[src/rtl/mcp3201_pkg.sv]
// Shared constants, FSM state type and counter types for the dual MCP3201 reader.
// MCP3201_LSB_CHECK_EN lengthens the frame to capture the ADC's LSB-first repeat.
package mcp3201_pkg;

    localparam int unsigned DATA_W_C        = 12;
    localparam int unsigned NULL_EDGE       = 3;
    localparam int unsigned FIRST_DATA_EDGE = NULL_EDGE + 1;
    localparam int unsigned LAST_MSB_EDGE   = FIRST_DATA_EDGE + DATA_W_C - 1;

`ifdef MCP3201_LSB_CHECK_EN
    localparam int unsigned FRAME_EDGES = 26;
`else
    localparam int unsigned FRAME_EDGES = 15;
`endif

    localparam int unsigned EDGE_CNT_W = $clog2(FRAME_EDGES + 1);
    localparam int unsigned HOLD_CNT_W = 4;

    typedef logic [EDGE_CNT_W-1:0] edge_cnt_t;
    typedef logic [HOLD_CNT_W-1:0] hold_cnt_t;

    typedef enum logic [2:0] {
        IDLE,
        WAIT_FALL,
        CONV,
        FINISH,
        CS_HOLD
    } state_e;

    // True for rise counts that carry the MSB-first result bits.
    function automatic logic is_msb_edge(edge_cnt_t cnt);
        return (cnt >= edge_cnt_t'(FIRST_DATA_EDGE)) && (cnt <= edge_cnt_t'(LAST_MSB_EDGE));
    endfunction

endpackage

[src/rtl/mcp3201_dual_reader_if.sv]
// SPI pins and sample-pair outputs of the dual MCP3201 reader.
// master: the reader; slave: the environment driving sclk/start/MISO.
interface mcp3201_dual_reader_if #(
    parameter int unsigned DATA_W = 12
) ();

    logic              sclk_i;
    logic              start_i;
    logic              miso_a_i;
    logic              miso_b_i;
    logic              cs_n_o;
    logic              sclk_o;
    logic              busy_o;
    logic [DATA_W-1:0] data_a_o;
    logic [DATA_W-1:0] data_b_o;
    logic              valid_o;
    logic              err_o;

    modport master (
        input  sclk_i,
        input  start_i,
        input  miso_a_i,
        input  miso_b_i,
        output cs_n_o,
        output sclk_o,
        output busy_o,
        output data_a_o,
        output data_b_o,
        output valid_o,
        output err_o
    );

    modport slave (
        output sclk_i,
        output start_i,
        output miso_a_i,
        output miso_b_i,
        input  cs_n_o,
        input  sclk_o,
        input  busy_o,
        input  data_a_o,
        input  data_b_o,
        input  valid_o,
        input  err_o
    );

endinterface

[src/rtl/mcp3201_shreg.sv]
// Per-channel capture: MSB-first result register and, with MCP3201_LSB_CHECK_EN,
// an LSB-first repeat register compared against result bits B11..B1.
module mcp3201_shreg
    import mcp3201_pkg::*;
#(
    parameter int unsigned DATA_W = DATA_W_C
) (
    input  logic              clock,
    input  logic              reset_n,
    input  logic              i_shift_msb,
    input  logic              i_shift_lsb,
    input  logic              i_miso,
    output logic [DATA_W-1:0] o_data,
    output logic              o_mismatch
);

    logic [DATA_W-1:0] r_msb;

    always_ff @(posedge clock or negedge reset_n) begin
        if (!reset_n) begin
            r_msb <= '0;
        end else if (i_shift_msb) begin
            r_msb <= {r_msb[DATA_W-2:0], i_miso};
        end
    end

    assign o_data = r_msb;

`ifdef MCP3201_LSB_CHECK_EN
    logic [DATA_W-2:0] r_lsb;

    // B1 enters first and ends up at bit 0, lining up with r_msb[DATA_W-1:1].
    always_ff @(posedge clock or negedge reset_n) begin
        if (!reset_n) begin
            r_lsb <= '0;
        end else if (i_shift_lsb) begin
            r_lsb <= {i_miso, r_lsb[DATA_W-2:1]};
        end
    end

    assign o_mismatch = (r_lsb != r_msb[DATA_W-1:1]);
`else
    logic w_unused_lsb;
    assign w_unused_lsb = i_shift_lsb;
    assign o_mismatch   = 1'b0;
`endif

endmodule

[src/rtl/mcp3201_dual_reader.sv]
// Frame controller for two MCP3201 ADCs sharing CS_n and a gated SCLK.
// Optional macro MCP3201_LSB_CHECK_EN enables the LSB-first readback check on err_o.
module mcp3201_dual_reader
    import mcp3201_pkg::*;
#(
    parameter int unsigned DATA_W          = DATA_W_C,
    parameter int unsigned CS_HIGH_PERIODS = 1
) (
    input logic                  clock,
    input logic                  reset_n,
    mcp3201_dual_reader_if.master bus
);

    localparam hold_cnt_t HOLD_TGT   = hold_cnt_t'(CS_HIGH_PERIODS);
    localparam edge_cnt_t EDGE_FRAME = edge_cnt_t'(FRAME_EDGES);
    localparam edge_cnt_t EDGE_LAST  = edge_cnt_t'(LAST_MSB_EDGE);

    state_e            r_state;
    state_e            w_state_d;
    logic              r_sclk_q;
    logic              w_rise;
    logic              w_fall;
    logic              r_cs_n;
    logic              w_cs_n_d;
    logic              r_gate;
    logic              w_gate_d;
    logic              r_sclk_o;
    edge_cnt_t         r_edge_cnt;
    edge_cnt_t         w_edge_d;
    edge_cnt_t         w_edge_inc;
    hold_cnt_t         r_hold_cnt;
    hold_cnt_t         w_hold_d;
    hold_cnt_t         w_hold_inc;
    logic              w_shift_msb;
    logic              w_shift_lsb;
    logic              w_load;
    logic              r_valid;
    logic [DATA_W-1:0] r_data_a;
    logic [DATA_W-1:0] r_data_b;
    logic [DATA_W-1:0] w_sh_a;
    logic [DATA_W-1:0] w_sh_b;
    logic              w_mis_a;
    logic              w_mis_b;

    assign w_rise     = bus.sclk_i & ~r_sclk_q;
    assign w_fall     = ~bus.sclk_i & r_sclk_q;
    assign w_edge_inc = r_edge_cnt + edge_cnt_t'(1);
    assign w_hold_inc = r_hold_cnt + hold_cnt_t'(1);

    always_comb begin
        w_state_d   = r_state;
        w_cs_n_d    = r_cs_n;
        w_gate_d    = r_gate;
        w_edge_d    = r_edge_cnt;
        w_hold_d    = r_hold_cnt;
        w_shift_msb = 1'b0;
        w_shift_lsb = 1'b0;
        w_load      = 1'b0;
        unique case (r_state)
            IDLE: begin
                if (bus.start_i) begin
                    w_state_d = WAIT_FALL;
                end
            end
            WAIT_FALL: begin
                // CS_n drops and the gate opens while sclk is low, so the first
                // ADC edge seen is a full-width rise.
                if (w_fall) begin
                    w_cs_n_d  = 1'b0;
                    w_gate_d  = 1'b1;
                    w_edge_d  = '0;
                    w_state_d = CONV;
                end
            end
            CONV: begin
                if (w_rise) begin
                    w_edge_d    = w_edge_inc;
                    w_shift_msb = is_msb_edge(w_edge_inc);
`ifdef MCP3201_LSB_CHECK_EN
                    w_shift_lsb = (w_edge_inc > EDGE_LAST);
`endif
                    if (w_edge_inc == EDGE_FRAME) begin
                        w_state_d = FINISH;
                    end
                end
            end
            FINISH: begin
                if (w_fall) begin
                    w_gate_d  = 1'b0;
                    w_cs_n_d  = 1'b1;
                    w_hold_d  = '0;
                    w_state_d = CS_HOLD;
                end
            end
            CS_HOLD: begin
                if (w_fall) begin
                    w_hold_d = w_hold_inc;
                    if (w_hold_inc == HOLD_TGT) begin
                        w_load    = 1'b1;
                        w_state_d = IDLE;
                    end
                end
            end
            default: begin
                w_state_d = IDLE;
            end
        endcase
    end

    always_ff @(posedge clock or negedge reset_n) begin
        if (!reset_n) begin
            r_state    <= IDLE;
            r_sclk_q   <= 1'b0;
            r_cs_n     <= 1'b1;
            r_gate     <= 1'b0;
            r_sclk_o   <= 1'b0;
            r_edge_cnt <= '0;
            r_hold_cnt <= '0;
        end else begin
            r_state    <= w_state_d;
            r_sclk_q   <= bus.sclk_i;
            r_cs_n     <= w_cs_n_d;
            r_gate     <= w_gate_d;
            r_sclk_o   <= bus.sclk_i & r_gate;
            r_edge_cnt <= w_edge_d;
            r_hold_cnt <= w_hold_d;
        end
    end

    always_ff @(posedge clock or negedge reset_n) begin
        if (!reset_n) begin
            r_valid  <= 1'b0;
            r_data_a <= '0;
            r_data_b <= '0;
        end else begin
            r_valid <= w_load;
            if (w_load) begin
                r_data_a <= w_sh_a;
                r_data_b <= w_sh_b;
            end
        end
    end

    mcp3201_shreg #(
        .DATA_W (DATA_W)
    ) u_shreg_a (
        .clock       (clock),
        .reset_n     (reset_n),
        .i_shift_msb (w_shift_msb),
        .i_shift_lsb (w_shift_lsb),
        .i_miso      (bus.miso_a_i),
        .o_data      (w_sh_a),
        .o_mismatch  (w_mis_a)
    );

    mcp3201_shreg #(
        .DATA_W (DATA_W)
    ) u_shreg_b (
        .clock       (clock),
        .reset_n     (reset_n),
        .i_shift_msb (w_shift_msb),
        .i_shift_lsb (w_shift_lsb),
        .i_miso      (bus.miso_b_i),
        .o_data      (w_sh_b),
        .o_mismatch  (w_mis_b)
    );

`ifdef MCP3201_LSB_CHECK_EN
    logic r_err;

    always_ff @(posedge clock or negedge reset_n) begin
        if (!reset_n) begin
            r_err <= 1'b0;
        end else if (w_load) begin
            r_err <= w_mis_a | w_mis_b;
        end
    end

    assign bus.err_o = r_err;
`else
    logic w_unused_mis;
    assign w_unused_mis = w_mis_a | w_mis_b;
    assign bus.err_o    = 1'b0;
`endif

    assign bus.cs_n_o   = r_cs_n;
    assign bus.sclk_o   = r_sclk_o;
    assign bus.busy_o   = (r_state != IDLE);
    assign bus.data_a_o = r_data_a;
    assign bus.data_b_o = r_data_b;
    assign bus.valid_o  = r_valid;

endmodule
[src/flat_wrapper.sv]
// flat-port wrapper written by rule: the top's interface ports become plain ports
module mcp3201_dual_reader_flat import mcp3201_pkg::*;
#(
    parameter int unsigned DATA_W          = DATA_W_C,
    parameter int unsigned CS_HIGH_PERIODS = 1
)
  (clock, reset_n, bus_sclk_i, bus_start_i, bus_miso_a_i, bus_miso_b_i, bus_cs_n_o, bus_sclk_o, bus_busy_o, bus_data_a_o, bus_data_b_o, bus_valid_o, bus_err_o);
  mcp3201_dual_reader_if #(.DATA_W(DATA_W)) bus_i ();
  input logic clock;
  input logic reset_n;
  input wire logic [$bits(bus_i.sclk_i)-1:0] bus_sclk_i;
  input wire logic [$bits(bus_i.start_i)-1:0] bus_start_i;
  input wire logic [$bits(bus_i.miso_a_i)-1:0] bus_miso_a_i;
  input wire logic [$bits(bus_i.miso_b_i)-1:0] bus_miso_b_i;
  output wire logic [$bits(bus_i.cs_n_o)-1:0] bus_cs_n_o;
  output wire logic [$bits(bus_i.sclk_o)-1:0] bus_sclk_o;
  output wire logic [$bits(bus_i.busy_o)-1:0] bus_busy_o;
  output wire logic [$bits(bus_i.data_a_o)-1:0] bus_data_a_o;
  output wire logic [$bits(bus_i.data_b_o)-1:0] bus_data_b_o;
  output wire logic [$bits(bus_i.valid_o)-1:0] bus_valid_o;
  output wire logic [$bits(bus_i.err_o)-1:0] bus_err_o;
  assign bus_i.sclk_i = bus_sclk_i;
  assign bus_i.start_i = bus_start_i;
  assign bus_i.miso_a_i = bus_miso_a_i;
  assign bus_i.miso_b_i = bus_miso_b_i;
  assign bus_cs_n_o = bus_i.cs_n_o;
  assign bus_sclk_o = bus_i.sclk_o;
  assign bus_busy_o = bus_i.busy_o;
  assign bus_data_a_o = bus_i.data_a_o;
  assign bus_data_b_o = bus_i.data_b_o;
  assign bus_valid_o = bus_i.valid_o;
  assign bus_err_o = bus_i.err_o;
  mcp3201_dual_reader #(.DATA_W(DATA_W), .CS_HIGH_PERIODS(CS_HIGH_PERIODS)) u_core (.clock(clock), .reset_n(reset_n), .bus(bus_i));
endmodule
[config.mk]
export PLATFORM = ihp-sg13g2
export DESIGN_NAME = mcp3201_dual_reader_flat
export DESIGN_NICKNAME = d
export VERILOG_FILES = /design/src/rtl/mcp3201_pkg.sv /design/src/rtl/mcp3201_dual_reader_if.sv /design/src/rtl/mcp3201_shreg.sv /design/src/rtl/mcp3201_dual_reader.sv /design/src/flat_wrapper.sv
export SDC_FILE = /design/constraint.sdc
export NUM_CORES = 1
export LEC_CHECK = 0
export BUFFER_PORTS_ARGS = -buffer_cell sg13g2_buf_2
export CAP_MARGIN = 20
export CORE_MARGIN = 20
export CORE_UTILIZATION = 50
export CTS_CLUSTER_SIZE = 6
export DETAILED_ROUTE_END_ITERATION = 10
export PLACE_DENSITY = 0.75
export SLEW_MARGIN = 20
export SYNTH_ARGS = -nofsm -noshare
export SYNTH_HDL_FRONTEND = slang
export SYNTH_SLANG_ARGS = --single-unit
[constraint.sdc]
create_clock -name clock -period 1.6 [get_ports clock]
set_input_delay 0.08 -clock clock [delete_from_list [all_inputs] [get_ports clock]]
set_output_delay 0.08 -clock clock [all_outputs]
set_load 0.005 [all_outputs]
[ihp-sg13g2_excerpts/config.mk]
# From ihp-sg13g2/config.mk (excerpt)
# The design's config.mk overrides what is set with ?=.
export DONT_USE_CELLS += \
sg13g2_lgcp_1 \
sg13g2_sighold \
sg13g2_slgcp_1 \
sg13g2_dfrbp_2
export IO_PLACER_V ?= Metal2
export IO_PLACER_H ?= Metal3
export MIN_ROUTING_LAYER    ?= Metal2
export MAX_ROUTING_LAYER    ?= Metal5
[ihp-sg13g2_excerpts/tech.lef]
# From ihp-sg13g2/lef/sg13g2_tech.lef (excerpt)
LAYER Metal2
  TYPE ROUTING ;
  DIRECTION VERTICAL ;
  PITCH 0.48 ;
  WIDTH 0.20 ;
END Metal2
LAYER Metal3
  TYPE ROUTING ;
  DIRECTION HORIZONTAL ;
  PITCH 0.42 ;
  WIDTH 0.20 ;
END Metal3
LAYER Metal4
  TYPE ROUTING ;
  DIRECTION VERTICAL ;
  PITCH 0.48 ;
  WIDTH 0.20 ;
END Metal4
LAYER Metal5
  TYPE ROUTING ;
  DIRECTION HORIZONTAL ;
  PITCH 0.42 ;
  WIDTH 0.20 ;
END Metal5
# From ihp-sg13g2/lef/sg13g2_stdcell.lef (excerpt)
SITE CoreSite
  CLASS CORE ;
  SIZE 0.48 BY 3.78 ;
END CoreSite
[ihp-sg13g2_excerpts/setRC.tcl]
# From ihp-sg13g2/setRC.tcl (excerpt)
# kohm/um and pF/um, for estimates until the routed wires are extracted.
set_layer_rc -layer Metal2 -resistance 2.53519E-03 -capacitance 1.69121E-04
set_layer_rc -layer Metal3 -resistance 1.54329E-03 -capacitance 1.82832E-04
set_layer_rc -layer Metal4 -resistance 6.31424E-04 -capacitance 1.66454E-04
set_layer_rc -layer Metal5 -resistance 6.84051E-04 -capacitance 8.57431E-05
set_wire_rc -signal -resistance 2.07259E-03 -capacitance 1.73072E-04
set_wire_rc -clock -resistance 2.48603E-03 -capacitance 1.44812E-04
[ihp-sg13g2_excerpts/cells.lib]
/* An excerpt, not the whole library; the values are those that the flow read. It holds, for a
   selection of cell families, the type with the most total area after synthesis of the first run.
   It also covers part of the worst setup path after layout of the first run. Some of that path's
   arcs have their delay table, with only the index points near the path's slews and loads. Of an
   arc's conditions, only those that set its delay on the path are kept. The other tables are
   samples, cut to their first index points. Other cells, attributes and tables are omitted. */
/* ihp-sg13g2/lib/sg13g2_stdcell_typ_1p20V_25C.lib */
library (sg13g2_stdcell_typ_1p20V_25C) {
  delay_model : table_lookup;
  capacitive_load_unit (1,pf);
  leakage_power_unit : "1pW";
  time_unit : "1ns";
  voltage_unit : "1V";
  nom_temperature : 25;
  nom_voltage : 1.2;
  operating_conditions (sg13g2_stdcell_typ_1p20V_25C) {
    process : 1;
    temperature : 25;
    voltage : 1.2;
  }
  power_lut_template (POWER_7x7ds1) {
    variable_1 : input_transition_time;
    variable_2 : total_output_net_capacitance;
  }
  lu_table_template (TIMING_DELAY_7x7ds1) {
    variable_1 : input_net_transition;
    variable_2 : total_output_net_capacitance;
  }
  power_lut_template (passive_POWER_7x1ds1) {
    variable_1 : input_transition_time;
  }
  cell (sg13g2_buf_1) {
    area : 7.2576;
    pin (X) {
      direction : "output";
      function : "A";
      timing () {
        related_pin : "A";
        timing_sense : positive_unate;
        timing_type : combinational;
        cell_fall (TIMING_DELAY_7x7ds1) {
          index_1 ("0.0966, 0.174, 0.3294, 0.6408");
          index_2 ("0.039, 0.0648");
          values ( \
            "0.177085, 0.234525", \
            "0.198522, 0.256115", \
            "0.229552, 0.287209", \
            "0.27227, 0.32979" \
          );
        }
      }
    }
    pin (A) {
      direction : "input";
      capacitance : 0.00226339;
    }
  }
  cell (sg13g2_dfrbpq_1) {
    area : 48.9888;
    cell_leakage_power : 510.516;
    pin (Q) {
      direction : "output";
      function : "IQ";
      timing () {
        related_pin : "CLK";
        timing_sense : non_unate;
        timing_type : rising_edge;
        cell_fall (TIMING_DELAY_7x7ds1) {
          index_1 ("0.0186, 0.0966");
          index_2 ("0.001, 0.0234, 0.039, 0.0648");
          values ( \
            "0.154285, 0.209118, 0.243731, 0.300859", \
            "0.191894, 0.246853, 0.281603, 0.338701" \
          );
        }
      }
    }
    pin (CLK) {
      direction : "input";
      capacitance : 0.00276968;
      internal_power () {
        rise_power (passive_POWER_7x1ds1) {
          index_1 ("0.0186, 0.0966, 0.174");
          values ( \
            "0.0110468, 0.0106605, 0.0106869" \
          );
        }
      }
    }
    pin (D) {
      direction : "input";
      capacitance : 0.00141962;
    }
    pin (RESET_B) {
      direction : "input";
      capacitance : 0.00508666;
    }
    ff (IQ,IQN) {
      clear : "RESET_B'";
      clocked_on : "CLK";
      next_state : "D";
    }
  }
  cell (sg13g2_mux2_1) {
    area : 18.144;
    cell_leakage_power : 246.339;
    pin (X) {
      direction : "output";
      function : "(!S*A0)+(S*A1)";
      timing () {
        related_pin : "S";
        timing_sense : negative_unate;
        timing_type : combinational;
        when : "(A0 * !A1)";
        cell_rise (TIMING_DELAY_7x7ds1) {
          index_1 ("0.0966, 0.174");
          index_2 ("0.001, 0.0234");
          values ( \
            "0.148863, 0.218209", \
            "0.169573, 0.238893" \
          );
        }
      }
      internal_power () {
        related_pin : "S";
        rise_power (POWER_7x7ds1) {
          index_1 ("0.0186, 0.0966, 0.174");
          index_2 ("0.001, 0.0234, 0.039");
          values ( \
            "0.00907677, 0.00945737, 0.00948487", \
            "0.00898543, 0.00934673, 0.00940513", \
            "0.00895423, 0.00924473, 0.00930633" \
          );
        }
      }
    }
    pin (A0) {
      direction : "input";
      capacitance : 0.00278055;
    }
    pin (A1) {
      direction : "input";
      capacitance : 0.00288461;
    }
    pin (S) {
      direction : "input";
      capacitance : 0.00505031;
    }
  }
  cell (sg13g2_nand2b_1) {
    area : 9.072;
    pin (Y) {
      direction : "output";
      function : "!(!A_N*B)";
      timing () {
        related_pin : "A_N";
        timing_sense : positive_unate;
        timing_type : combinational;
        cell_fall (TIMING_DELAY_7x7ds1) {
          index_1 ("0.0186, 0.0966");
          index_2 ("0.001, 0.0234");
          values ( \
            "0.0626503, 0.158686", \
            "0.0948581, 0.191487" \
          );
        }
      }
    }
    pin (A_N) {
      direction : "input";
      capacitance : 0.00224218;
    }
    pin (B) {
      direction : "input";
      capacitance : 0.00302537;
    }
  }
  cell (sg13g2_nor4_2) {
    area : 21.7728;
    pin (Y) {
      direction : "output";
      function : "!(A+B+C+D)";
      timing () {
        related_pin : "D";
        timing_sense : negative_unate;
        timing_type : combinational;
        cell_rise (TIMING_DELAY_7x7ds1) {
          index_1 ("0.0186, 0.0966, 0.174");
          index_2 ("0.001, 0.0468, 0.078");
          values ( \
            "0.0622659, 0.339914, 0.524625", \
            "0.0865372, 0.365531, 0.550956", \
            "0.10441, 0.392836, 0.578081" \
          );
        }
      }
    }
    pin (A) {
      direction : "input";
      capacitance : 0.00575888;
    }
    pin (B) {
      direction : "input";
      capacitance : 0.00571716;
    }
    pin (C) {
      direction : "input";
      capacitance : 0.00567206;
    }
    pin (D) {
      direction : "input";
      capacitance : 0.00553397;
    }
  }
  cell (sg13g2_o21ai_1) {
    area : 9.072;
    cell_leakage_power : 126.64;
    pin (Y) {
      direction : "output";
      function : "!((A1+A2)*B1)";
      timing () {
        related_pin : "B1";
        timing_sense : negative_unate;
        timing_type : combinational;
        when : "(!A1 * A2)";
        cell_fall (TIMING_DELAY_7x7ds1) {
          index_1 ("0.0966, 0.174, 0.3294, 0.6408");
          index_2 ("0.0234, 0.039, 0.0648");
          values ( \
            "0.164905, 0.230136, 0.336448", \
            "0.198658, 0.268314, 0.376429", \
            "0.250706, 0.332275, 0.450627", \
            "0.325776, 0.429484, 0.57201" \
          );
        }
      }
    }
    pin (A1) {
      direction : "input";
      capacitance : 0.00337155;
    }
    pin (A2) {
      direction : "input";
      capacitance : 0.0033406;
    }
    pin (B1) {
      direction : "input";
      capacitance : 0.00320963;
    }
  }
}
# Yosys cells after proc, flatten, opt, wreduce, memory -nomap -nowiden
# Index checks and enable logic that the tools add are counted.
[word_totals]
reg_bits = 64
in_bits = 6
word_cells = 64
[op_classes]
add_sub_neg = 2
n_lt_le_gt_ge = 1
n_eq_ne = 13
mux = 22
bitwise_logic = 5
reduce_logical = 9
[op_table]
columns = ["cell", "count"]
rows = [
  ["2-to-1 mux 3 bit", 7],
  ["one-hot mux 4 bit (2 select lines)", 2],
  ["one-hot mux 3 bit (5 select lines)", 1],
  ["2-to-1 mux 4 bit", 3],
  ["!= test 2 x 1 -> 1 bit, second input constant", 6],
  ["AND reduction 3 bit", 3],
  ["adder 4 x 1 -> 4 bit, second input constant", 2],
  ["2-to-1 mux 1 bit", 7],
  ["AND reduction 7 bit", 1],
  ["equality test 3 x 2 -> 1 bit, second input constant", 2],
  ["nonzero test 2 bit", 3],
  ["equality test 4 x 1 -> 1 bit, second input constant", 1],
  ["equality test 4 bit, second input constant", 1],
  ["greater-or-equal comparator 4 x 3 -> 1 bit, second input constant", 1],
  ["one-hot mux 1 bit (2 select lines)", 2],
  ["bitwise AND 1 bit", 3],
  ["equality test 3 x 1 -> 1 bit, second input constant", 1],
  ["equality test 3 bit, second input constant", 1],
  ["logical NOT 3 bit", 1],
  ["nonzero test 3 bit", 1],
  ["!= test 2 bit, second input constant", 1],
  ["NOT 1 bit", 2],
]

# Longest topological paths before layout
# Gate-level depths: netlist of the first run.
[depth]
depth_word = 5
depth_mapped = 6

# By module
# A second synthesis of the first run with hierarchy kept.
[unflattened]
hier_cells = 196
hier_area_um2 = 4906.1
[modules_own_cells]
columns = ["mod", "instances", "cells_per_inst", "area_each_um2", "seq_area_each_um2"]
rows = [
  ["mcp3201_dual_reader", 1, 142, 3167.9, 1959.6],
  ["mcp3201_shreg", 2, 27, 869.1, 587.9],
]

# Worst setup path before layout of the first run
# No wires, ideal clock.
[synth_path]
path_kind = "register to register"
from = "register u_core.r_sclk_q"
to = "register u_core.r_data_a[0] (netlist: u_core.bus.data_a_o[0])"
arrival_time_ps = 909
setup_slack_ps = 573
path_stages_with_launch = 7
n_path_buf = 2
period_less_slack_ps = 1027
cell_sequence = "dfrbpq_1 > nor2b_2 > and2_1 > nand3_1 > buf_4 > buf_8 > mux2_1"
[synth_via]
elab_chain_cells = 3
[synth_rtl]
columns = ["element", "line_no", "source"]
rows = [
  ["start: declaration", "mcp3201_dual_reader.sv:20", "logic r_sclk_q;"],
  ["start signal: assignment", "mcp3201_dual_reader.sv:121", "r_sclk_q <= bus.sclk_i;"],
  ["bitwise AND 1 bit", "mcp3201_dual_reader.sv:46", "assign w_fall = ~bus.sclk_i & r_sclk_q;"],
  ["2-to-1 mux 1 bit", "mcp3201_dual_reader.sv:96", "if (w_fall) begin"],
  ["2-to-1 mux 1 bit", "mcp3201_dual_reader.sv:59", "unique case (r_state)"],
  ["end signal: assignment", "mcp3201_dual_reader.sv:138", "r_data_a <= w_sh_a;"],
  ["end: declaration", "mcp3201_dual_reader.sv:38", "logic [DATA_W-1:0] r_data_a;"],
]
# No other way between the ends.
# A chain may end at the register's enable or synchronous reset.

# Worst setup path in the final report of the first run
[layout_path]
from = "register u_core.r_state[0]"
to = "register u_core.u_shreg_a.r_msb[2] (netlist: u_core.u_shreg_a.o_data[2])"
[layout_via]
elab_chain_cells = 2
[layout_rtl]
columns = ["element", "line_no", "source"]
rows = [
  ["start: declaration", "mcp3201_dual_reader.sv:18", "state_e r_state;"],
  ["start signal: assignment", "mcp3201_dual_reader.sv:120", "r_state <= w_state_d;"],
  ["equality test 3 x 2 -> 1 bit", "mcp3201_dual_reader.sv:59", ""],
  ["2-to-1 mux 1 bit", "mcp3201_dual_reader.sv:59", ""],
  ["end signal: assignment", "mcp3201_shreg.sv:23", "r_msb <= {r_msb[DATA_W-2:0], i_miso};"],
  ["end: declaration", "mcp3201_shreg.sv:17", "logic [DATA_W-1:0] r_msb;"],
]
# No other way between the ends.

# Use of the excerpt's cells after synthesis of the first run
[synth_cells_by_type]
columns = ["lib_cell", "count", "total_area_um2"]
rows = [
  ["dfrbpq_1", 64, 3135.3],
  ["mux2_1", 49, 889.1],
  ["o21ai_1", 11, 99.8],
  ["nor4_2", 1, 21.8],
  ["nand2b_1", 2, 18.1],
  ["buf_1", 2, 14.5],
  ["types not in the excerpt (19)", 64, 627.7],
  ["all cells", 193, 4806.3],
]

# Cell delays on the worst setup path of the routed design of the first run
# Loads are pin plus wire capacitance. Wire resistance can move a delay away from a plain table lookup.
[layout_path_start]
path_kind = "register to register"
launch_clk_at_ns = 0.3244
[layout_arcs]
columns = ["lib_cell", "arc", "edges", "input_wire_delay_ns", "input_transition_ns", "fanout", "load_cap_pF", "arc_delay_ns", "out_arrival_ns"]
rows = [
  ["dfrbpq_1", "CLK -> Q", "rise -> fall", 0.0000, 0.0306, 8, 0.0294, 0.2279, 0.5523],
  ["nand2b_1", "A_N -> Y", "fall -> fall", 0.0005, 0.0956, 2, 0.0098, 0.1323, 0.6851],
  ["nor4_2", "D -> Y", "fall -> rise", 0.0001, 0.0741, 4, 0.0190, 0.1890, 0.8741],
  ["o21ai_1", "B1 -> Y", "rise -> fall", 0.0001, 0.2131, 7, 0.0327, 0.2550, 1.1292],
  ["buf_1", "A -> X", "fall -> fall", 0.0001, 0.2196, 7, 0.0420, 0.2139, 1.3432],
  ["mux2_1", "S -> X", "fall -> rise", 0.0006, 0.1360, 1, 0.0038, 0.1680, 1.5118],
]
[layout_capture]
arrival_time_ns = 1.5118
required_ns = 1.8088
setup_slack_ns = 0.2970

==> results of run 1 <==
[power by group through the flow]
stage	registers (uW)	clock network, uW	logic, uW
2_1_floorplan	2530	0	267
3_3_place_gp	2560	0	354
3_5_place_dp	2570	0	365
4_1_cts	2550	1180	374
5_1_grt	2560	1240	413
6_report	2550	1160	369
[per-layer routing]
metal   vias to the layer above  wire length (um)  global-route usage (%)  part of all wire [%]
Metal1                      860                 -                       -                     -
Metal2                      676              3246                   11.69                    51
Metal3                       10              3066                   8.627                    48
Metal4                        0                73                       0                   1.1
Metal5                        -                 0                       0                     0
[worst max-delay path, delay by kind of cell (launching register included)]
kind | cells | cell delay (ns)
and+or+nand+nor | 2 | 0.32
AOI/OAI and AO/OA | 1 | 0.25
DFF | 1 | 0.23
buffers and inverters | 1 | 0.21
muxes | 1 | 0.17
[final timing paths]
kind	endpoint	slack [ns]	depth (start not counted)
worst max-delay path	u_core.u_shreg_a.o_data[2]	0.30	5
worst min-delay path	u_core.r_sclk_q	0.25	2
worst max register to register	u_core.u_shreg_a.o_data[2]	0.30	5
worst min register to register	u_core.bus.sclk_o	0.27	1
max in group asynchronous	u_core.r_edge_cnt[0]	0.73	4
min in group asynchronous	u_core.u_shreg_b.o_data[0]	0.33	2
[sequential cells by signal, summed over array words and instances, names as in the netlist]
signal and flops:
u_core.u_shreg_b.o_data 12, u_core.r_edge_cnt 4, u_core.r_hold_cnt 4, u_core.u_shreg_a.o_data 12, u_core.r_gate 1, u_core.bus.cs_n_o 1
u_core.bus.data_b_o 12, u_core.bus.sclk_o 1, u_core.bus.data_a_o 12, u_core.r_state 3, u_core.bus.valid_o 1, u_core.r_sclk_q 1
[layout make-up]
| cell class | count | area share (%) |
|---|---|---|
| timing repair buffer | 55 | 9.094 |
| inverter | 9 | 0.8769 |
| clock buffer | 17 | 7.015 |
| sequential | 64 | 56.12 |
| tie | 1 | 0.1299 |
| multi-input combinational | 111 | 26.76 |
[metrics by stage]
step           std cells  hold WS, ns
2_1_floorplan        193       0.1122
3_3_place_gp         235       0.2084
3_5_place_dp         235       0.2104
4_1_cts              257       0.2425
5_1_grt              257       0.2441
6_report             257       0.2528
[kinds of logic after synthesis]
kind of cell,after synthesis,synth area share [%]
other cells,1,0.1510
xor+xnor,4,1.208
compound gates,18,3.585
simple gates,40,7.814
flops,64,65.23
mux,49,18.50
buf+inv,17,3.511
[repair_timing]
action	in CTS	in global routing
endpoints found under the hold margin	7	0
endpoints found under the setup margin	0	0
resized for setup	0	0
hold buffers	5	0
setup buffers	0	0
[cells in the final DEF (no fill, tap or decap), types with 2 or more instances in the layout]
| master | netlist | final |
|---|---|---|
| nand3_1 | 8 | 8 |
| nor4_1 | 3 | 3 |
| buf_2 | 0 | 35 |
| nor2b_1 | 4 | 4 |
| a22oi_1 | 2 | 2 |
| dfrbpq_1 | 64 | 64 |
| nand4_1 | 4 | 4 |
| nand2_1 | 4 | 4 |
| and2_1 | 4 | 4 |
| xnor2_1 | 2 | 2 |
| buf_8 | 2 | 16 |
| xor2_1 | 2 | 2 |
| o21ai_1 | 11 | 11 |
| dlygate4sd3_1 | 0 | 5 |
| inv_1 | 9 | 9 |
| buf_1 | 2 | 15 |
| nand2b_1 | 2 | 2 |
| a21oi_1 | 4 | 4 |
| nor2_1 | 7 | 7 |
| mux2_1 | 49 | 49 |
==> metrics.cfg, run 1 <==
[power_and_ir_drop]
p_per_area_nw_per_um2=729.1
power_frac_seq_pct=62.6
clkPwrFrac_pct=28.4
combPwrFrac_pct=9.1
power.internal_uw=3372
finalPower_uw=4073
power_switching_uw=700.6
irDropWorstVdd_v=0.006346
p_leak_uw=0.2645
switching_share_pct=17.20

[synth]
synth_area_sq_um=4806
synthMostInstantiatedCell=dfrbpq_1
yosys_warnings=1
avgSynthCellArea_sq_um=24.90
ys_types=25
ys.flop_type=dfrbpq_1
synth_top_area_share_pct=65.23
synthTopCellsByCount=64 x dfrbpq_1, 49 x mux2_1, 11 x o21ai_1
synth_area_leaders=dfrbpq_1 65%, mux2_1 18%, o21ai_1 2.1%
synth_area_leader_cell=dfrbpq_1
syn-num-nets=199
ys_seq_area_share_pct=65.23
ys_seq_elements=64
syn_inst=193

[critical_path]
start_kind=register
cp-startpoint=u_core.r_state[0]
r2r-start=u_core.r_state[0]
path_class=register to register
required_ns=1.81
end_kind=register
cp_cell_sequence=nand2b_1, nor4_2, o21ai_1, buf_1, mux2_1
max_stage_delay_ns=0.25
path_max_fanout=8
worstPathArrival_ns=1.51
crit_slowest_cell=o21ai_1

[clock_network]
cts_tree=done
path_clk_slew_ns=0.03
clock-sinks=64
cts-root-buf=buf_4
cts_max_level=4
numCtsBuffers=17
clock_latency_ns=0.33
cts_max_path_buffers=2

[timing]
timing.final.crit_share_pct=81.44
fmax_mhz=767.5
finalSetupViolCount=0
min_period_ns=1.303
slew_headroom_pct=86.04
drv_slew=0
fanout_violations=1
tns_ns=0
hold_viol=0
tightest_slew_ns=0.3500
skew_ns=0.004177
setup_slack_ns=0.2970
rsz0062_at_grt=no

[grt]
antenna_found_initial=0
grt_pass1_wl_mm=10.29
grt_pass1_vias=1657
grt_overflow=0
grt_max_degree=17
grt_usage_pct=4.998

[status]
status=finished, violations left
violations=fanout limit

[placement]
pre_cts_ws_ns=0.2888
port_buffers=33
dpl-instance-area_sq_um=5113
place_congestion=0.5167
dpl.hpwl_mm=4.762

[final_layout]
stdcell_area_sq_um=5587
fin_util_pct=60.67
area_growth_pct=16.23
multi_input_area_sq_um=1495
diodes=0
final_nets=265
drive_above_1_share_pct=21.01
fill_cells=453
regArea_sq_um=3135

[hold_path]
min-delay-start=bus_sclk_i
hp-class=input port to register

[route]
firstDrtPassIters=4
route.detailed.drc=0
wl_mm=6.386
via_count=1546
wl_per_cell_um=24.85
postRouteAntennaNets=0
drt-initial-drc-count=53
vias_per_cell=6.016

[floorplan]
die_area_sq_um=19060
core_area_sq_um=9208
start_util_pct=52.20
dieWidth_um=138.0
io_pins=35
dieHeight_um=138.0
row_count=25
nWellTaps=0

[job]
drv_cap=0

No activity file was read; power rests on OpenSTA's default activity.
==> inputs of run 2 (changes only) <==
--- a/config.mk
+++ b/config.mk
@@ -5,6 +5,7 @@
 export SDC_FILE = /design/constraint.sdc
 export NUM_CORES = 1
 export LEC_CHECK = 0
+export ABC_AREA = 1
 export BUFFER_PORTS_ARGS = -buffer_cell sg13g2_buf_2
 export CAP_MARGIN = 20
 export CORE_MARGIN = 20
==> constraint.sdc (replaced) <==
create_clock -name clock -period 1.2 [get_ports clock]
set_input_delay 0.06 -clock clock [delete_from_list [all_inputs] [get_ports clock]]
set_output_delay 0.06 -clock clock [all_outputs]
set_load 0.005 [all_outputs]
==> run 2 against run 1 <==
  * The flow still finishes with violations (fanout limit)
  * First-iteration DRC count up 100%
  * Cell count grew 30%
  * Design area grew 5.8%
  * Non-clock buffer count increased by 18
  * Die area grew 2.0%
  * Hold slack worse by 0.19 ns
  * Combinational power is 29% higher
  * Clock power up 33%
  * Fmax rose by 16%
  * Critical endpoint is now u_core.u_shreg_b.o_data[7]
  * Highest routed layer is now Metal5
==> metrics.cfg, run 2 <==
[synth]
synth_area_leaders=dfrbpq_1 63%, nand2_1 9.8%, mux2_1 8.8%
ys_seq_area_share_pct=63.41
syn_inst=252
synth_area_leader_cell=dfrbpq_1
ys.flop_type=dfrbpq_1
synth_top_area_share_pct=63.41
synthTopCellsByCount=67 x nand2_1, 64 x dfrbpq_1, 30 x nand3_1
synth_area_sq_um=4944
ys_types=26
avgSynthCellArea_sq_um=19.62
ys_seq_elements=64
syn-num-nets=258
synthMostInstantiatedCell=nand2_1
yosys_warnings=1

[final_layout]
layout_common_cells=67 x nand2_1, 61 x dfrbpq_1, 40 x buf_2
fill_cells=468
final_common_cell=nand2_1
fin_util_pct=63.26
diodes=0
area_growth_pct=19.56
drive_above_1_share_pct=21.92
final_nets=341

[hold_path]
min-delay-start=bus_start_i
hp-class=input port to register

[grt]
grt_max_degree=17
grt_overflow=0
grt_usage_pct=5.590
grt_pass1_wl_mm=12.10
antenna_found_initial=0
grt_pass1_vias=2012

[floorplan]
io_pins=35
die_area_sq_um=19440
start_util_pct=52.91
row_count=25
nWellTaps=0
core_area_sq_um=9344
dieWidth_um=139.4
dieHeight_um=139.4

[job]
drv_cap=0

[route]
via_count=1889
wl_mm=7.370
route.detailed.drc=0
drt-initial-drc-count=106
postRouteAntennaNets=0
vias_per_cell=5.673
wl_per_cell_um=22.13
firstDrtPassIters=4

[status]
status=finished, violations left
violations=fanout limit

[power_and_ir_drop]
irDropWorstVdd_v=0.007495
p_leak_uw=0.2508
p_per_area_nw_per_um2=892.5
finalPower_uw=5276

[timing]
skew_ns=0.003678
fmax_mhz=889.2
tns_ns=0
timing.final.crit_share_pct=93.72
slew_headroom_pct=91.16
fanout_violations=1
drv_slew=0
hold_viol=0
holdWs_ns=0.05926
tightest_slew_ns=0.2217
min_period_ns=1.125
finalSetupViolCount=0

[clock_network]
numCtsBuffers=17
cts_max_level=4
clock-sinks=64
cts-root-buf=buf_4
cts_max_path_buffers=2
clock_latency_ns=0.32
path_clk_slew_ns=0.03
cts_tree=done

[critical_path]
worst-path-buf-inv=2
cp-startpoint=u_core.r_state[2]
worstPathArrival_ns=1.33
r2r_slack_ns=0.08
crit_path_end=u_core.u_shreg_b.o_data[7]
max_stage_delay_ns=0.20
cp_cell_sequence=nor2_2, nand2_2, inv_2, nand3b_1, nand2_2, nand2_2, buf_4, nand2_1, nand2_1
path_max_fanout=8
critPathMostFrequentCell=nand2_2
crit_slowest_cell=dfrbpq_2
crit_family=simple AND/OR/NAND/NOR gates
required_ns=1.41
reg2reg_depth=9
start_kind=register
end_kind=register
r2r-start=u_core.r_state[2]
reg2reg_to=u_core.u_shreg_b.o_data[7]
cp.depth=9
path_class=register to register

[placement]
place_congestion=0.5035
dpl.hpwl_mm=5.604
port_buffers=33

-- run 2: layout make-up --
cell class | instances | area [sq um] | area share [%]
Sequential cell | 64 | 3141 | 53.13
Clock buffer | 17 | 391.9 | 6.630
Inverter | 15 | 90.72 | 1.535
Multi-Input combinational cell | 163 | 1595 | 26.98
Timing Repair Buffer | 73 | 685.8 | 11.60
Tie cell | 1 | 7.258 | 0.1228
-- run 2: logic make-up after synthesis --
| group | after synthesis | synth area share [%] |
|---|---|---|
| and+or+nand+nor | 124 | 20.44 |
| DFF | 64 | 63.41 |
| muxes | 24 | 8.807 |
| buffers and inverters | 24 | 4.183 |
| AOI/OAI and AO/OA | 14 | 2.716 |
| xor gates and xnor gates | 1 | 0.2936 |
| other | 1 | 0.1468 |
-- run 2: layer usage --
| metal | GRT usage (%) | vias to the layer above | routed length [um] |
|---|---|---|---|
| Metal5 | 0 | - | 3 |
| Metal4 | 0 | 2 | 162 |
| Metal3 | 9.004 | 35 | 3240 |
| Metal2 | 13.95 | 807 | 3964 |
| Metal1 | - | 1045 | - |
-- run 2: through the flow --
stage | setup slack (ns) | cells | area (sq um)
6_report | 0.07536 | 333 | 5911
5_1_grt | -0.01745 | 333 | 5911
4_1_cts | 0.02405 | 326 | 5828
3_5_place_dp | 0.02812 | 305 | 5371
3_3_place_gp | 0.06907 | 305 | 5371
2_1_floorplan | 0.1886 | 252 | 4944
-- run 2: timing repair --
item	4_1_cts	5_1_grt
setup buffers	0	7
resized for setup	0	9
hold buffers	4	0
endpoints found under the setup margin	0	21
hold endpoints to repair	7	0
-- run 2: worst min-delay path by stage --
stage                                    to  cells after the start
final                     u_core.r_state[0]                      4
after global routing      u_core.r_state[0]                      4
after CTS                 u_core.r_state[0]                      4
after detailed placement    u_core.r_sclk_q                      1
after global placement      u_core.r_sclk_q                      1
after floorplan             u_core.r_sclk_q                      0
-- run 2: worst register-to-register path: stages (launching register included) --
cell and delay [ns]:
dfrbpq_2 0.20, nor2_2 0.09, nand2_2 0.07, inv_2 0.05, nand3b_1 0.12, nand2_2 0.10, nand2_2 0.15, buf_4 0.14
nand2_1 0.04, nand2_1 0.05
-- run 2: power by group --
part | internal, uW | switching (uW)
Sequential | 3150 | 105
Clock | 1000 | 543
Combinational | 205 | 272
Total | 4360 | 919
==> inputs of run 3 (changes only) <==
--- a/config.mk
+++ b/config.mk
@@ -13,6 +13,7 @@
 export CTS_CLUSTER_SIZE = 6
 export DETAILED_ROUTE_END_ITERATION = 10
 export PLACE_DENSITY = 0.75
+export SETUP_SLACK_MARGIN = 0.1
 export SLEW_MARGIN = 20
 export SYNTH_ARGS = -nofsm -noshare
 export SYNTH_HDL_FRONTEND = slang
==> run 3 against run 2 <==
  * The run still ends with fanout limit unresolved
  * Sequential power about the same
  * Register-to-register slack better by 0.05 ns
  * Largest cell class unchanged
  * Fmax up 4.4%
  * Design area up 4.0%
==> metrics.cfg, run 3 (synthesized netlist as in run 2, its figures left out) <==
[floorplan]
row_count=25
nWellTaps=0
io_pins=35
die_area_sq_um=19440
dieHeight_um=139.4
start_util_pct=52.91
dieWidth_um=139.4
core_area_sq_um=9344

[timing]
finalSetupViolCount=0
fmax_mhz=928.1
fanout_violations=1
tightest_slew_ns=0.2157
holdWs_ns=0.06266
tns_ns=0
min_period_ns=1.078
rsz0062_at_grt=yes
hold_viol=0
timing.final.crit_share_pct=89.79
slew_headroom_pct=91.40
drv_slew=0
skew_ns=0.003905

[final_layout]
regArea_sq_um=3144
layout_common_cells=59 x dfrbpq_1, 54 x nand2_1, 39 x buf_2
drive_above_1_share_pct=26.98
stdcell_area_sq_um=6147
fin_util_pct=65.79
final_common_cell=dfrbpq_1
multi_input_area_sq_um=1642
fill_cells=439
diodes=0
area_growth_pct=24.33
final_nets=349

[critical_path]
cp_cell_sequence=nor2_2, nand2_2, inv_4, nand3b_1, nand2_2, nand2_2, buf_8, buf_8, nand2_1, nand2_2
crit_slowest_cell=dfrbpq_2
max_stage_delay_ns=0.20
reg2reg_to=u_core.u_shreg_a.o_data[3]
crit_family=simple AND/OR/NAND/NOR gates
worstPathArrival_ns=1.28
end_kind=register
reg2reg_depth=10
r2r_slack_ns=0.12
critPathMostFrequentCell=nand2_2
path_max_fanout=5
start_kind=register
r2r-start=u_core.r_state[0]
worst-path-buf-inv=3
path_class=register to register
required_ns=1.41

[hold_path]
hp-class=input port to register
holdPathStages=4
hold_end=u_core.r_state[0]
min-delay-start=bus_start_i

[route]
vias_per_cell=5.663
postRouteAntennaNets=0
route.detailed.drc=0
wl_per_cell_um=22.77
firstDrtPassIters=4
drt-initial-drc-count=111
wl_mm=7.766
via_count=1931

[power_and_ir_drop]
power_switching_uw=945.1
p_leak_uw=0.2439
clkPwrFrac_pct=29.0
p_per_area_nw_per_um2=868.7
power_frac_seq_pct=60.9
power.internal_uw=4395
irDropWorstVdd_v=0.005751
combPwrFrac_pct=10.1
switching_share_pct=17.70

[clock_network]
cts_tree=done
clock-sinks=64
cts-root-buf=buf_4
cts_max_path_buffers=2
cts_max_level=4
clock_latency_ns=0.33
numCtsBuffers=17
path_clk_slew_ns=0.03

[job]
drv_cap=0

[placement]
dpl-instance-area_sq_um=5371
port_buffers=33
place_congestion=0.5035
dpl.hpwl_mm=5.604

[grt]
antenna_found_initial=0
grt_usage_pct=5.611
grt_overflow=0
grt_pass1_wl_mm=12.14
grt_pass1_vias=2028
grt_max_degree=17

[status]
status=finished, violations left
violations=fanout limit

[run 3: cell types whose count changed in the layout (fill, tap and decap cells not counted), sizes merged]
cell,delta
buf,+8
[run 3: stage by stage]
step                total power, uW  std cells  worst slack, ns
CTS                            5312        330          0.09292
floorplan                      3575        252           0.1886
global route                   5532        341          0.02186
finish                         5340        341           0.1225
global placement               3729        305          0.06907
detailed placement             3746        305          0.02812
[run 3: layout make-up]
type,instances,area share [%]
Sequential cell,64,51.15
Inverter,15,1.535
Multi-Input combinational cell,163,26.71
Clock buffer,17,6.375
Tie cell,1,0.1181
Timing Repair Buffer,81,14.11
[run 3: worst min-delay path: stages]
cell	delay [ns]
buf_2	0.06
or2_1	0.13
nand4_1	0.06
nand2b_1	0.05
[run 3: worst max path at each step]
stage / from / endpoint / depth (start not counted)
finish: u_core.r_state[0] / u_core.u_shreg_a.o_data[3] / 10
global route: u_core.r_state[0] / u_core.u_shreg_a.o_data[3] / 10
CTS: u_core.r_state[2] / u_core.u_shreg_b.o_data[7] / 9
detailed placement: u_core.r_state[2] / u_core.u_shreg_b.o_data[7] / 9
global placement: u_core.r_state[2] / u_core.u_shreg_b.o_data[6] / 9
floorplan: u_core.r_sclk_q / u_core.bus.data_a_o[0] / 6
[run 3: metal layers]
metal / vias to the layer above / share of wire (%) / routed length (um) / track usage [%]
Metal1: 1067 / - / - / -
Metal2: 837 / 55 / 4306 / 14.03
Metal3: 27 / 43 / 3362 / 9.022
Metal4: 0 / 1.2 / 97 / 0
Metal5: - / 0 / 0 / 0
[run 3: power by group through the flow]
stage,logic [uW],registers (uW),clock network [uW]
floorplan,324,3250,0
global placement,461,3270,0
detailed placement,468,3280,0
CTS,483,3250,1580
global route,612,3260,1660
finish,538,3250,1550
[run 3: repair_timing]
item                                    CTS  global route
endpoints found under the setup margin   37            35
setup buffers                             4            11
pin swaps                                 2             6
hold endpoints to repair                  7             0
resized for setup                         3            30
hold buffers                              4             0
